File: src/rtl/dev_bridge_intc.sv
// dev_bridge_intc
// Bridge between the CPU data-memory port and the memory-mapped peripherals:
// two timer devices and an internal interrupt controller (INTC).
//
// Ports:
//   clk, reset            system clock; asynchronous active-high reset
//   cpu_addr/we/re/wd     CPU request (byte address, write strobe, read request, write data)
//   cpu_rd, cpu_rvalid    registered read data and its one-cycle valid pulse
//   dev_addr, dev_wd      address/data passthrough to the timers
//   dev0_we, dev1_we      per-timer write strobes (combinational)
//   dev0_rd, dev1_rd      timer read data (combinational from dev_addr[3:0])
//   irq_src               raw device interrupt lines
//   hwint, cpu_irq        masked pending vector and its OR, to CP0
//
// INTC register map (offset within INTC window):
//   0x0 PEND  pending[5:0], write-1-to-clear
//   0x4 MASK  [5:0] read/write
//   0x8 GEN   bit0 = global enable
//   0xC VEC   bit31 = any(pending & mask), [2:0] = lowest set index (read-only)

module dev_bridge_intc #(
  parameter logic [31:0] DEV0_BASE = 32'h0000_7f00,
  parameter logic [31:0] DEV1_BASE = 32'h0000_7f10,
  parameter logic [31:0] INTC_BASE = 32'h0000_7f20,
  parameter int          NIRQ      = 6
) (
  input  logic            clk,
  input  logic            reset,
  input  logic [31:0]     cpu_addr,
  input  logic            cpu_we,
  input  logic            cpu_re,
  input  logic [31:0]     cpu_wd,
  output logic [31:0]     cpu_rd,
  output logic            cpu_rvalid,
  output logic [31:0]     dev_addr,
  output logic [31:0]     dev_wd,
  output logic            dev0_we,
  output logic            dev1_we,
  input  logic [31:0]     dev0_rd,
  input  logic [31:0]     dev1_rd,
  input  logic [NIRQ-1:0] irq_src,
  output logic [NIRQ-1:0] hwint,
  output logic            cpu_irq
);

  localparam logic [3:0] OFF_PEND = 4'h0;
  localparam logic [3:0] OFF_MASK = 4'h4;
  localparam logic [3:0] OFF_GEN  = 4'h8;
  localparam logic [3:0] OFF_VEC  = 4'hc;

  // State
  logic [NIRQ-1:0] pending_q, pending_d;
  logic [NIRQ-1:0] mask_q,    mask_d;
  logic            gen_q,     gen_d;
  logic [NIRQ-1:0] irq_d_q;
  logic            capture_en_q;
  logic [31:0]     cpu_rd_q,  cpu_rd_d;
  logic            rvalid_q;

  // Decode
  logic       hit0, hit1, hit_c, intc_we;
  logic [3:0] off;

  assign hit0    = (cpu_addr[31:4] == DEV0_BASE[31:4]);
  assign hit1    = (cpu_addr[31:4] == DEV1_BASE[31:4]);
  assign hit_c   = (cpu_addr[31:4] == INTC_BASE[31:4]);
  assign off     = cpu_addr[3:0];
  assign intc_we = cpu_we & hit_c;

  assign dev_addr = cpu_addr;
  assign dev_wd   = cpu_wd;
  assign dev0_we  = cpu_we & hit0;
  assign dev1_we  = cpu_we & hit1;

  // Interrupt path
  logic [NIRQ-1:0] rise, w1c, masked;
  logic [2:0]      vec_idx;
  logic [31:0]     vec_word;
  logic [31:0]     rd_mux;

  always_comb begin
    // NOTE: every always_comb output gets a default first so no path leaves it unassigned (no latch).
    rise     = '0;
    w1c      = '0;
    vec_idx  = '0;
    pending_d = pending_q;
    mask_d   = mask_q;
    gen_d    = gen_q;

    // Capture is held off for the first clock after reset so irq_d first
    // tracks the live lines; a level already high at release is not an edge.
    if (capture_en_q) rise = irq_src & ~irq_d_q;

    if (intc_we && off == OFF_PEND) w1c    = cpu_wd[NIRQ-1:0];
    if (intc_we && off == OFF_MASK) mask_d = cpu_wd[NIRQ-1:0];
    if (intc_we && off == OFF_GEN)  gen_d  = cpu_wd[0];

    // Set is applied after the clear so a same-cycle edge wins.
    pending_d = (pending_q & ~w1c) | rise;

    // Lowest index has highest priority: scan downward, last hit wins.
    masked = pending_q & mask_q;
    for (int i = NIRQ - 1; i >= 0; i--) begin
      if (masked[i]) vec_idx = 3'(i);
    end
    vec_word = {|masked, 28'd0, vec_idx};

    // Read mux uses current register values, so a simultaneous write
    // returns the pre-write contents.
    rd_mux = 32'd0;
    if (hit0)      rd_mux = dev0_rd;
    else if (hit1) rd_mux = dev1_rd;
    else if (hit_c) begin
      case (off)
        OFF_PEND: rd_mux = {{(32-NIRQ){1'b0}}, pending_q};
        OFF_MASK: rd_mux = {{(32-NIRQ){1'b0}}, mask_q};
        OFF_GEN:  rd_mux = {31'd0, gen_q};
        OFF_VEC:  rd_mux = vec_word;
        default:  rd_mux = 32'd0;
      endcase
    end

    cpu_rd_d = cpu_re ? rd_mux : cpu_rd_q;
  end

  // NOTE: sequential state uses non-blocking assignments so all flops update from pre-edge values.
  always_ff @(posedge clk or posedge reset) begin
    if (reset) begin
      pending_q    <= '0;
      mask_q       <= '0;
      gen_q        <= 1'b0;
      irq_d_q      <= '0;
      capture_en_q <= 1'b0;
      cpu_rd_q     <= 32'd0;
      rvalid_q     <= 1'b0;
    end else begin
      pending_q    <= pending_d;
      mask_q       <= mask_d;
      gen_q        <= gen_d;
      irq_d_q      <= irq_src;
      capture_en_q <= 1'b1;
      cpu_rd_q     <= cpu_rd_d;
      rvalid_q     <= cpu_re;
    end
  end

  assign cpu_rd     = cpu_rd_q;
  assign cpu_rvalid = rvalid_q;
  assign hwint      = gen_q ? (pending_q & mask_q) : '0;
  assign cpu_irq    = |hwint;

endmodule
File: config.mk
export PLATFORM = ihp-sg13g2
export DESIGN_NAME = dev_bridge_intc
export DESIGN_NICKNAME = d
export VERILOG_FILES = /design/src/rtl/dev_bridge_intc.sv
export SDC_FILE = /design/constraint.sdc
export NUM_CORES = 1
export LEC_CHECK = 0
export BUFFER_PORTS_ARGS = -buffer_cell sg13g2_buf_4
export CORE_MARGIN = 30
export CORE_UTILIZATION = 39
export DETAILED_ROUTE_END_ITERATION = 10
export PLACE_DENSITY_LB_ADDON = 0.25
export SETUP_SLACK_MARGIN = 0.4
export SLEW_MARGIN = 0
export SYNTH_ARGS = -nofsm -noshare
export SYNTH_HDL_FRONTEND = slang
export SYNTH_SLANG_ARGS = --single-unit
export TNS_END_PERCENT = 5
File: constraint.sdc
create_clock -name clk -period 1.3 [get_ports clk]
set_input_delay 0.065 -clock clk [delete_from_list [all_inputs] [get_ports clk]]
set_output_delay 0.065 -clock clk [all_outputs]
set_load 0.02 [all_outputs]
==> results.json, run 1 <==
{
  "crit_arrival_ns": 1.10,
  "hold_path_class": "input port to flip-flop",
  "route.vias.total": 3252,
  "synth_comb_area_leader": "simple AND/OR/NAND/NOR gates",
  "wl_per_cell_um": 33.7,
  "p_sw_mw": 0.532,
  "drv_fanout": 0,
  "die_h_um": 179,
  "drc": 0,
  "required_ns": 1.40,
  "ios": 244,
  "drtIter0Drc": 213,
  "path_delay_family": "simple AND/OR/NAND/NOR gates",
  "end_kind": "flip-flop",
  "taps": 0,
  "clk-insertion-delay-late_ns": 0.23,
  "r2r-end": "cpu_rd[1]",
  "fin_crit_sh": 0.769,
  "yosysTopAreaCellShare": 0.469,
  "drtPass1Iterations": 4,
  "worstSetupPathType": "input port to flip-flop",
  "p_clk_frac": 0.187,
  "die_area_um2": 32100,
  "cts_tree": "done",
  "synth_xor_area_frac": 0,
  "root_buffer": "buf_4",
  "max_stage_delay_ns": 0.17,
  "slew_headroom": 0.907,
  "cts_made_buffers": 9,
  "maxCapViolations": 0,
  "syn_to_final_growth_pct": 58.3,
  "synth_area_um2": 5540,
  "synth_cell_types": 27,
  "final_cells": 571,
  "drive_gt1_frac": 0.401,
  "place_inst": 517,
  "r2r-start": "mask_q[1]",
  "status": "completed",
  "setup_viol": 0,
  "peakVddDrop_mv": 5.71,
  "ys_top_cells_by_area": "dfrbpq_1 47%, buf_1 9.2%, o21ai_1 7.5%, a22oi_1 6.5%, mux2_1 3.3%",
  "cp_num_buf_inv": 4,
  "yosysTopAreaCell": "dfrbpq_1",
  "slowest_stage": "nor4_2",
  "vias_per_cell": 5.70,
  "cp_max_fo": 6,
  "min_from": "dev0_rd[11]",
  "start_util": 0.399,
  "slew_viol_final": 0,
  "num_rows": 31,
  "first_global_vias": 3336,
  "p_leak_nw": 406,
  "clock_skew_ns": 0.00517,
  "seqPwrFrac": 0.669,
  "clkTransAtPathRegs_ns": 0.04,
  "dpl_cell_area_um2": 7970,
  "clock_path_buffers": 2,
  "setup_tns_ns": 0,
  "syn_inst": 363,
  "core_um2": 13900,
  "min_path_cells": 3,
  "grt_overflow_total": 0,
  "cts.sinks": 53,
  "hold_viol_final": 0,
  "synthSimpleGateAreaFrac": 0.177,
  "crit_chain": "buf_4 -> nor4_2 -> nand4_1 -> buf_1 -> nor4_2 -> nand2_2 -> buf_4 -> buf_1 -> o21ai_1",
  "portBuffers": 191,
  "yosys_register_bits": 53,
  "syn-num-nets": 501,
  "power.internal_mw": 2.72,
  "powerDensity_nw_per_um2": 371,
  "pwr-share-comb": 0.144,
  "hpwl_um": 16100,
  "critPathLaunchType": "input port",
  "ys_warn_count": 1,
  "max_freq_ghz": 1.00,
  "setup_ws_ns": 0.300,
  "min_to": "cpu_rd[11]",
  "grt_start_max_net_pins": 9,
  "die_w_um": 179,
  "yosysSeqAreaShare": 0.469,
  "synth.avg_cell_area_um2": 15.3,
  "antennaDiodeCount": 0,
  "worstMarginPinSlew_ns": 0.233,
  "h-tree-depth": 3,
  "synth_compound_area_frac": 0.169,
  "reg2reg_slack_ns": 0.30,
  "rsz0062_at_grt": "yes",
  "routabilityCongestion": 0.582,
  "synth_mux_area_frac": 0.0328,
  "grt_antenna_before_repair": 0,
  "swShare": 0.163,
  "ant_nets": 0,
  "postLayoutCellArea_um2": 8770,
  "grt_pass1_wl_um": 26500,
  "wirelength_um": 19200,
  "r2r_cells": 5,
  "period_needed_ns": 1.00,
  "nets": 708,
  "grtUsageTotal": 0.0776,
  "place_ws_ns": -0.115
}
-- how the worst max path moves through the flow --
| stage | from | to | depth (start not counted) |
|---|---|---|---|
| after global placement | cpu_addr[26] | cpu_rd[30] | 7 |
| final | cpu_addr[25] | cpu_rd[9] | 9 |
| after global routing | pending_q[3] | cpu_irq | 4 |
| after CTS | cpu_addr[23] | cpu_rd[13] | 9 |
| after detailed placement | cpu_addr[21] | cpu_rd[17] | 7 |
| after floorplan | cpu_addr[21] | cpu_rd[10] | 6 |
-- cells in the final DEF, fill, tap and decap left out, types with 6 or more instances in the layout --
cell type,Yosys,routed
mux2_1,10,10
buf_2,1,7
o21ai_1,46,46
nor2_1,7,6
inv_1,31,34
buf_1,70,42
nand4_1,15,15
and2_1,11,11
dfrbpq_2,0,7
nand3b_1,6,6
nand2_1,20,20
buf_4,1,202
dfrbpq_1,53,46
nand3_1,11,11
a22oi_1,33,33
dlygate4sd3_1,0,28
a21o_1,9,9
-- through the flow --
stage / hold slack (ns) / utilization / power (mW)
finish: 0.0150 / 0.631 / 3.26
global route: 0.00120 / 0.631 / 3.36
CTS: 0.00195 / 0.620 / 3.27
detailed placement: 0.130 / 0.574 / 2.62
global placement: 0.130 / 0.574 / 2.61
floorplan: 0.0972 / - / 2.39
-- cell type report --
class	count	area [um^2]
clock buffer	9	131
multi-input combinational	200	2120
tie	1	7.26
sequential	53	2610
clock inverter	3	16.3
inverter	31	169
fill	683	5120
timing repair buffer	274	3720
-- routing by layer --
layer | vias up | wire length, um | track usage
Metal1 | 1670 | - | -
Metal2 | 1479 | 10600 | 0.206
Metal3 | 103 | 7970 | 0.113
Metal4 | 0 | 690 | 0.00225
Metal5 | - | 0 | 0
-- flip-flops by register name, indices dropped and copies added, names as in the netlist --
| signal | count |
|---|---|
| cpu_rd | 32 |
| pending_q | 6 |
| capture_en_q | 1 |
| mask_q | 6 |
| cpu_rvalid | 1 |
| gen_q | 1 |
| irq_d_q | 6 |
-- cells by family after synthesis --
logic type | Yosys count
buf+inv | 109
other cells | 1
mux | 10
compound gates | 93
simple gates | 97
flops | 53
-- synthesized netlist by cell type (all sizes together) --
cell and number:
buf 78, dfrbpq 53, o21ai 46, a22oi 33, inv 31, nand2 21, nand4 15, and2 11
nand3 11, mux2 10, a21o 9, nor2 7, nand3b 6, nor2b 6, a21oi 5, and3 5
nor4 5, and4 4, nor3 3, nand2b 2, or3 1, tiehi 1
-- tightest hold or removal path: cells and delay by family --
| family | cells | cell delay (ns) |
|---|---|---|
| buffers and inverters | 2 | 0.09 |
| AO/OA/AOI/OAI | 1 | 0.06 |
-- repair_timing --
action	CTS	global route
setup buffers	9	5
gates resized for setup	16	6
pin swaps	12	2
endpoints found under the hold margin	27	5
endpoints found under the setup margin	53	54
hold buffers	23	5
-- power by group through the flow --
stage	combinational (mW)	clock [mW]	sequential, mW
floorplan	0.179	0	2.21
global placement	0.405	0	2.21
detailed placement	0.412	0	2.21
CTS	0.460	0.631	2.18
global route	0.498	0.686	2.17
finish	0.470	0.609	2.18
(Power assumes the default switching activity.)
==> run 2: changes to the inputs <==
Settings changed: ABC_AREA from default to 1, CORE_UTILIZATION 39 to 40.
Clock period 1.3 ns to 0.88 ns, I/O delays scaled along.
==> run 2 against run 1 <==
  * Via count up 17%
  * Count of clock-buffer cells in the layout unchanged
  * Sequential share of layout area down 4.5 points
  * First-iteration DRC count down 18%
  * Largest power group unchanged
  * Largest cell class unchanged
  * Clock skew about the same
  * The flow now finishes with violations (negative hold slack, negative setup slack)
  * Critical endpoint is now cpu_rd[2]
  * Critical path type unchanged
==> results.json, run 2 <==
{
  "antennaDiodeCount": 0,
  "synth.avg_cell_area_um2": 12.7,
  "cp_max_fo": 2,
  "drv_fanout": 0,
  "violations": "negative hold slack, negative setup slack",
  "grt_start_max_net_pins": 9,
  "cts_made_buffers": 9,
  "cts.sinks": 53,
  "setup_ws_ns": -0.158,
  "critPathLaunchType": "input port",
  "syn-num-nets": 590,
  "seqPwrFrac": 0.626,
  "largest_reg_flops": 32,
  "final_cell_mix": "160 x buf_4, 96 x buf_1, 77 x nand2_1",
  "clock_path_buffers": 2,
  "ant_nets": 0,
  "die_area_um2": 32400,
  "route.vias.total": 3815,
  "grt_pass1_wl_um": 29300,
  "synth_area_um2": 5760,
  "synth_cell_types": 19,
  "hpwl_um": 16800,
  "rsz0062_at_grt": "yes",
  "required_ns": 1.00,
  "first_global_vias": 3864,
  "ys_top_cells_by_area": "dfrbpq_1 45%, nand2_1 12%, buf_1 9.0%, nor2_1 5.8%, inv_1 5.7%",
  "wl_per_cell_um": 28.5,
  "cts_tree": "done",
  "max_freq_ghz": 0.963,
  "p_sw_mw": 1.02,
  "maxCapViolations": 0,
  "core_um2": 14000,
  "ios": 244,
  "clk-insertion-delay-late_ns": 0.24,
  "yosys_register_bits": 53,
  "die_h_um": 180,
  "power.internal_mw": 4.39,
  "final_common_cell": "buf_4",
  "synthFlopType": "dfrbpq_1",
  "yosysSeqAreaShare": 0.451,
  "hold_path_class": "input port to flip-flop",
  "drtIter0Drc": 174,
  "synth_most_common_cell": "nand2_1",
  "grtUsageTotal": 0.0841,
  "vias_per_cell": 5.20,
  "hold_ws_ns": -0.0254,
  "yosysTopAreaCellShare": 0.451,
  "clkTransAtPathRegs_ns": 0.05,
  "setup_viol": 40,
  "drc": 0,
  "end_kind": "flip-flop",
  "ys_warn_count": 1,
  "total_power_mw": 5.40,
  "crit_arrival_ns": 1.16,
  "pwr-share-comb": 0.201,
  "drive_gt1_frac": 0.464,
  "place_ws_ns": -0.289,
  "grt_antenna_before_repair": 0,
  "routabilityCongestion": 0.569,
  "swShare": 0.188,
  "nets": 870,
  "p_leak_nw": 328,
  "num_rows": 31,
  "worstMarginPinSlew_ns": 0.227,
  "yosys-top-cells-count": "97 x nand2_1, 71 x buf_1, 60 x inv_1, 53 x dfrbpq_1, 46 x nor2_1",
  "clock_skew_ns": 0.00477,
  "portBuffers": 191,
  "fin_crit_sh": 1.18,
  "root_buffer": "buf_4",
  "peakVddDrop_mv": 8.65,
  "slew_headroom": 0.909,
  "yosysTopAreaCell": "dfrbpq_1",
  "powerDensity_nw_per_um2": 513,
  "slew_viol_final": 0,
  "syn_to_final_growth_pct": 82.8,
  "period_needed_ns": 1.04,
  "syn_inst": 452,
  "wirelength_um": 20900,
  "hold_viol_final": 18,
  "p_clk_frac": 0.173,
  "grt_overflow_total": 0,
  "h-tree-depth": 3,
  "taps": 0,
  "die_w_um": 180,
  "fillers": 646,
  "start_util": 0.411,
  "drtPass1Iterations": 4,
  "setup_tns_ns": -2.05,
  "status": "finished with violations",
  "worstSetupPathType": "input port to flip-flop"
}
[run 2: final timing paths]
| check | depth (start not counted) | from | endpoint | slack [ns] |
|---|---|---|---|---|
| max | 16 | cpu_addr[23] | cpu_rd[2] | -0.16 |
| min | 3 | dev0_rd[20] | cpu_rd[20] | -0.03 |
| max reg2reg | 10 | pending_q[0] | cpu_rd[1] | -0.09 |
| min reg2reg | 2 | irq_d_q[2] | pending_q[2] | 0.31 |
| max in group asynchronous | 3 | reset | cpu_rd[18] | 0.55 |
| min in group asynchronous | 2 | reset | cpu_rd[19] | 0.03 |
[run 2: metrics by stage]
step | utilization | cells | area (um^2)
6_report | 0.752 | 733 | 10500
5_1_grt | 0.752 | 733 | 10500
4_1_cts | 0.735 | 726 | 10300
3_5_place_dp | 0.630 | 671 | 8830
3_3_place_gp | 0.630 | 671 | 8830
2_1_floorplan | - | 452 | 5760
[run 2: per-layer routing]
metal / share of wire / wire (um) / vias to the layer above / GRT usage
Metal1: - / - / 1977 / -
Metal2: 0.59 / 12400 / 1726 / 0.231
Metal3: 0.37 / 7780 / 112 / 0.114
Metal4: 0.037 / 772 / 0 / 0.00506
Metal5: 0 / 0 / - / 0
[run 2: worst max-delay path: stages]
cell	delay (ns)
buf_4	0.06
nor2_1	0.06
and2_1	0.11
buf_2	0.10
nand3_1	0.13
buf_1	0.10
buf_1	0.06
buf_1	0.06
buf_1	0.06
buf_1	0.06
buf_1	0.06
nor2_1	0.06
nand2_1	0.07
nand2_2	0.04
nor2_2	0.03
nor2_1	0.05
[run 2: final cells by class]
class                      instances  area, um^2  share of cell area
clock buffer                       9         131              0.0124
clock inverter                     3        16.3             0.00155
inverter                          60         363              0.0345
multi-input combinational        261        2430               0.230
sequential                        53        2660               0.252
tie                                1        7.26            0.000690
timing repair buffer             346        4930               0.468
[run 2: logic make-up (layout without fill, tap and decap cells)]
| family | Yosys count | count (layout) | share of synthesized area |
|---|---|---|---|
| AND/OR/NAND/NOR | 189 | 189 | 0.261 |
| buffers and inverters | 137 | 418 | 0.165 |
| AO/OA/AOI/OAI | 72 | 72 | 0.122 |
| flip-flops | 53 | 53 | 0.451 |
| other | 1 | 1 | 0.00126 |
[run 2: power by group through the flow]
stage | sequential (mW) | combinational, mW | clock (mW)
after floorplan | 3.42 | 0.301 | 0
after global placement | 3.37 | 0.884 | 0
after detailed placement | 3.37 | 0.901 | 0
after CTS | 3.38 | 1.06 | 0.951
after global routing | 3.39 | 1.16 | 1.04
final | 3.38 | 1.09 | 0.933
[run 2: what timing repair did]
| item | 4_1_cts | 5_1_grt |
|---|---|---|
| pin swaps | 56 | 28 |
| hold endpoints to repair | 45 | 27 |
| setup buffers | 27 | 2 |
| gates resized for setup | 145 | 25 |
| hold buffers | 16 | 5 |
| endpoints found under the setup margin | 87 | 87 |
==> run 3: changes to the inputs <==
Settings changed: TNS_END_PERCENT 5 to default.
==> run 3 against run 2 <==
  * The run still ends with negative hold slack, negative setup slack unresolved
  * Worst hold slack improved by 0.00073 ns
  * Global-route usage rose by 0.66 points
  * Die area did not move
  * Clock power rose by 8%
  * Sequential share of layout area fell by 2.0 points
  * Wire length rose by 7.9%
  * Count of clock-buffer cells in the layout rose by 4
  * Utilization rose by 6.7 points
  * First-iteration DRC count rose by 13%
  * Sequential cell count did not move
  * Combinational power rose by 14%
  * Critical endpoint is now cpu_rd[0]
  * Largest cell class unchanged
  * Largest power group unchanged
  * Highest routed layer unchanged
==> results.json, run 3 (synthesis gave the netlist of run 2 again) <==
{
  "peakVddDrop_mv": 21.2,
  "max_freq_ghz": 0.928,
  "die_h_um": 180,
  "drc": 0,
  "grt_overflow_total": 0,
  "place_inst": 668,
  "hold_viol_final": 4,
  "powerDensity_nw_per_um2": 492,
  "vias_per_cell": 5.24,
  "rsz0062_at_grt": "yes",
  "fin_crit_sh": 1.22,
  "fillers": 503,
  "grtUsageTotal": 0.0907,
  "status": "finished with violations",
  "dpl_cell_area_um2": 8950,
  "grt_antenna_before_repair": 0,
  "drtIter0Drc": 197,
  "clk-insertion-delay-late_ns": 0.25,
  "drtPass1Iterations": 4,
  "start_util": 0.411,
  "r2r-end": "cpu_rd[1]",
  "drive_gt1_frac": 0.470,
  "ant_nets": 0,
  "reg2reg_slack_ns": -0.11,
  "syn_to_final_growth_pct": 99.2,
  "first_global_vias": 4214,
  "hpwl_um": 16600,
  "min_path_cells": 3,
  "antennaDiodeCount": 0,
  "final_cell_mix": "156 x buf_4, 139 x buf_1, 64 x nand2_1",
  "cts_made_buffers": 9,
  "cp_max_fo": 2,
  "required_ns": 1.02,
  "grt_start_max_net_pins": 9,
  "hold_path_class": "input port to flip-flop",
  "drv_fanout": 0,
  "route.vias.total": 4199,
  "final_cells": 802,
  "maxCapViolations": 0,
  "postLayoutCellArea_um2": 11500,
  "root_buffer": "buf_4",
  "min_to": "cpu_rd[10]",
  "core_um2": 14000,
  "clock_skew_ns": 0.0108,
  "die_area_um2": 32400,
  "clkTransAtPathRegs_ns": 0.06,
  "worstSetupPathType": "input port to flip-flop",
  "cts.sinks": 53,
  "ios": 244,
  "worstMarginPinSlew_ns": 0.239,
  "period_needed_ns": 1.08,
  "end_kind": "flip-flop",
  "grt_pass1_wl_um": 31500,
  "hold_ws_ns": -0.0246,
  "h-tree-depth": 3,
  "setup_viol": 46,
  "wirelength_um": 22600,
  "critPathLaunchType": "input port",
  "r2r-start": "pending_q[0]",
  "crit_arrival_ns": 1.21,
  "nets": 935,
  "violations": "negative hold slack, negative setup slack",
  "crit_start": "cpu_addr[29]",
  "setup_tns_ns": -4.94,
  "clock_path_buffers": 2,
  "cts_tree": "done",
  "p_leak_nw": 308,
  "slew_headroom": 0.905,
  "portBuffers": 191,
  "r2r_cells": 10,
  "wl_per_cell_um": 28.1,
  "min_from": "dev0_rd[10]",
  "final_common_cell": "buf_4",
  "taps": 0,
  "setup_ws_ns": -0.198,
  "die_w_um": 180,
  "num_rows": 31,
  "routabilityCongestion": 0.566,
  "slew_viol_final": 0,
  "largest_reg_flops": 32
}
==> run 3: timing repair <==
action | CTS | global route
setup buffers | 56 | 14
gates resized for setup | 147 | 33
hold buffers | 41 | 7
pin swaps | 50 | 35
hold endpoints to repair | 47 | 15
endpoints found under the setup margin | 87 | 87
==> run 3: stage by stage <==
step | util | power, mW | worst slack, ns
final | 0.819 | 5.64 | -0.198
after global routing | 0.819 | 5.82 | -0.265
after CTS | 0.792 | 5.58 | -0.111
after detailed placement | 0.639 | 4.29 | -0.269
after global placement | 0.639 | 4.27 | -0.210
after floorplan | - | 3.73 | -0.0786
==> run 3: final cells by class <==
class / instances / area, um^2 / share of cell area
clock buffer: 13 / 160 / 0.0139
tie: 1 / 7.26 / 0.000633
sequential: 53 / 2670 / 0.233
clock inverter: 3 / 16.3 / 0.00142
inverter: 60 / 356 / 0.0310
timing repair buffer: 411 / 5690 / 0.496
multi-input combinational: 261 / 2570 / 0.224
==> run 3: power breakdown <==
group	internal [mW]	switching, mW
clock	0.439	0.569
sequential	3.33	0.0553
combinational	0.768	0.472
==> run 3: worst max path at each step <==
stage,end,slack [ns],cells past startpoint
after floorplan,cpu_rd[11],-0.08,9
after global placement,pending_q[5],-0.21,12
after detailed placement,pending_q[4],-0.27,12
after CTS,dev1_we,-0.11,12
after global routing,cpu_rd[20],-0.27,13
final,cpu_rd[0],-0.20,18
==> run 3: per-layer routing <==
layer   GRT usage  up-vias  routed length, um
Metal1          -     2115                  -
Metal2      0.253     1912              13400
Metal4     0.0108        0               1280
Metal3      0.116      172               7860
Metal5          0        -                  0
==> run 3: critical path, cell delays in order <==
cell	delay [ns]
buf_4	0.06
nor2_2	0.06
nand2_2	0.06
nor2_2	0.08
buf_2	0.09
buf_1	0.06
buf_1	0.06
buf_2	0.07
buf_2	0.07
buf_2	0.07
buf_1	0.08
buf_1	0.09
nand2_2	0.05
nor3_2	0.08
nor2_1	0.06
nand2_1	0.05
nand2_1	0.05
nand2_1	0.03
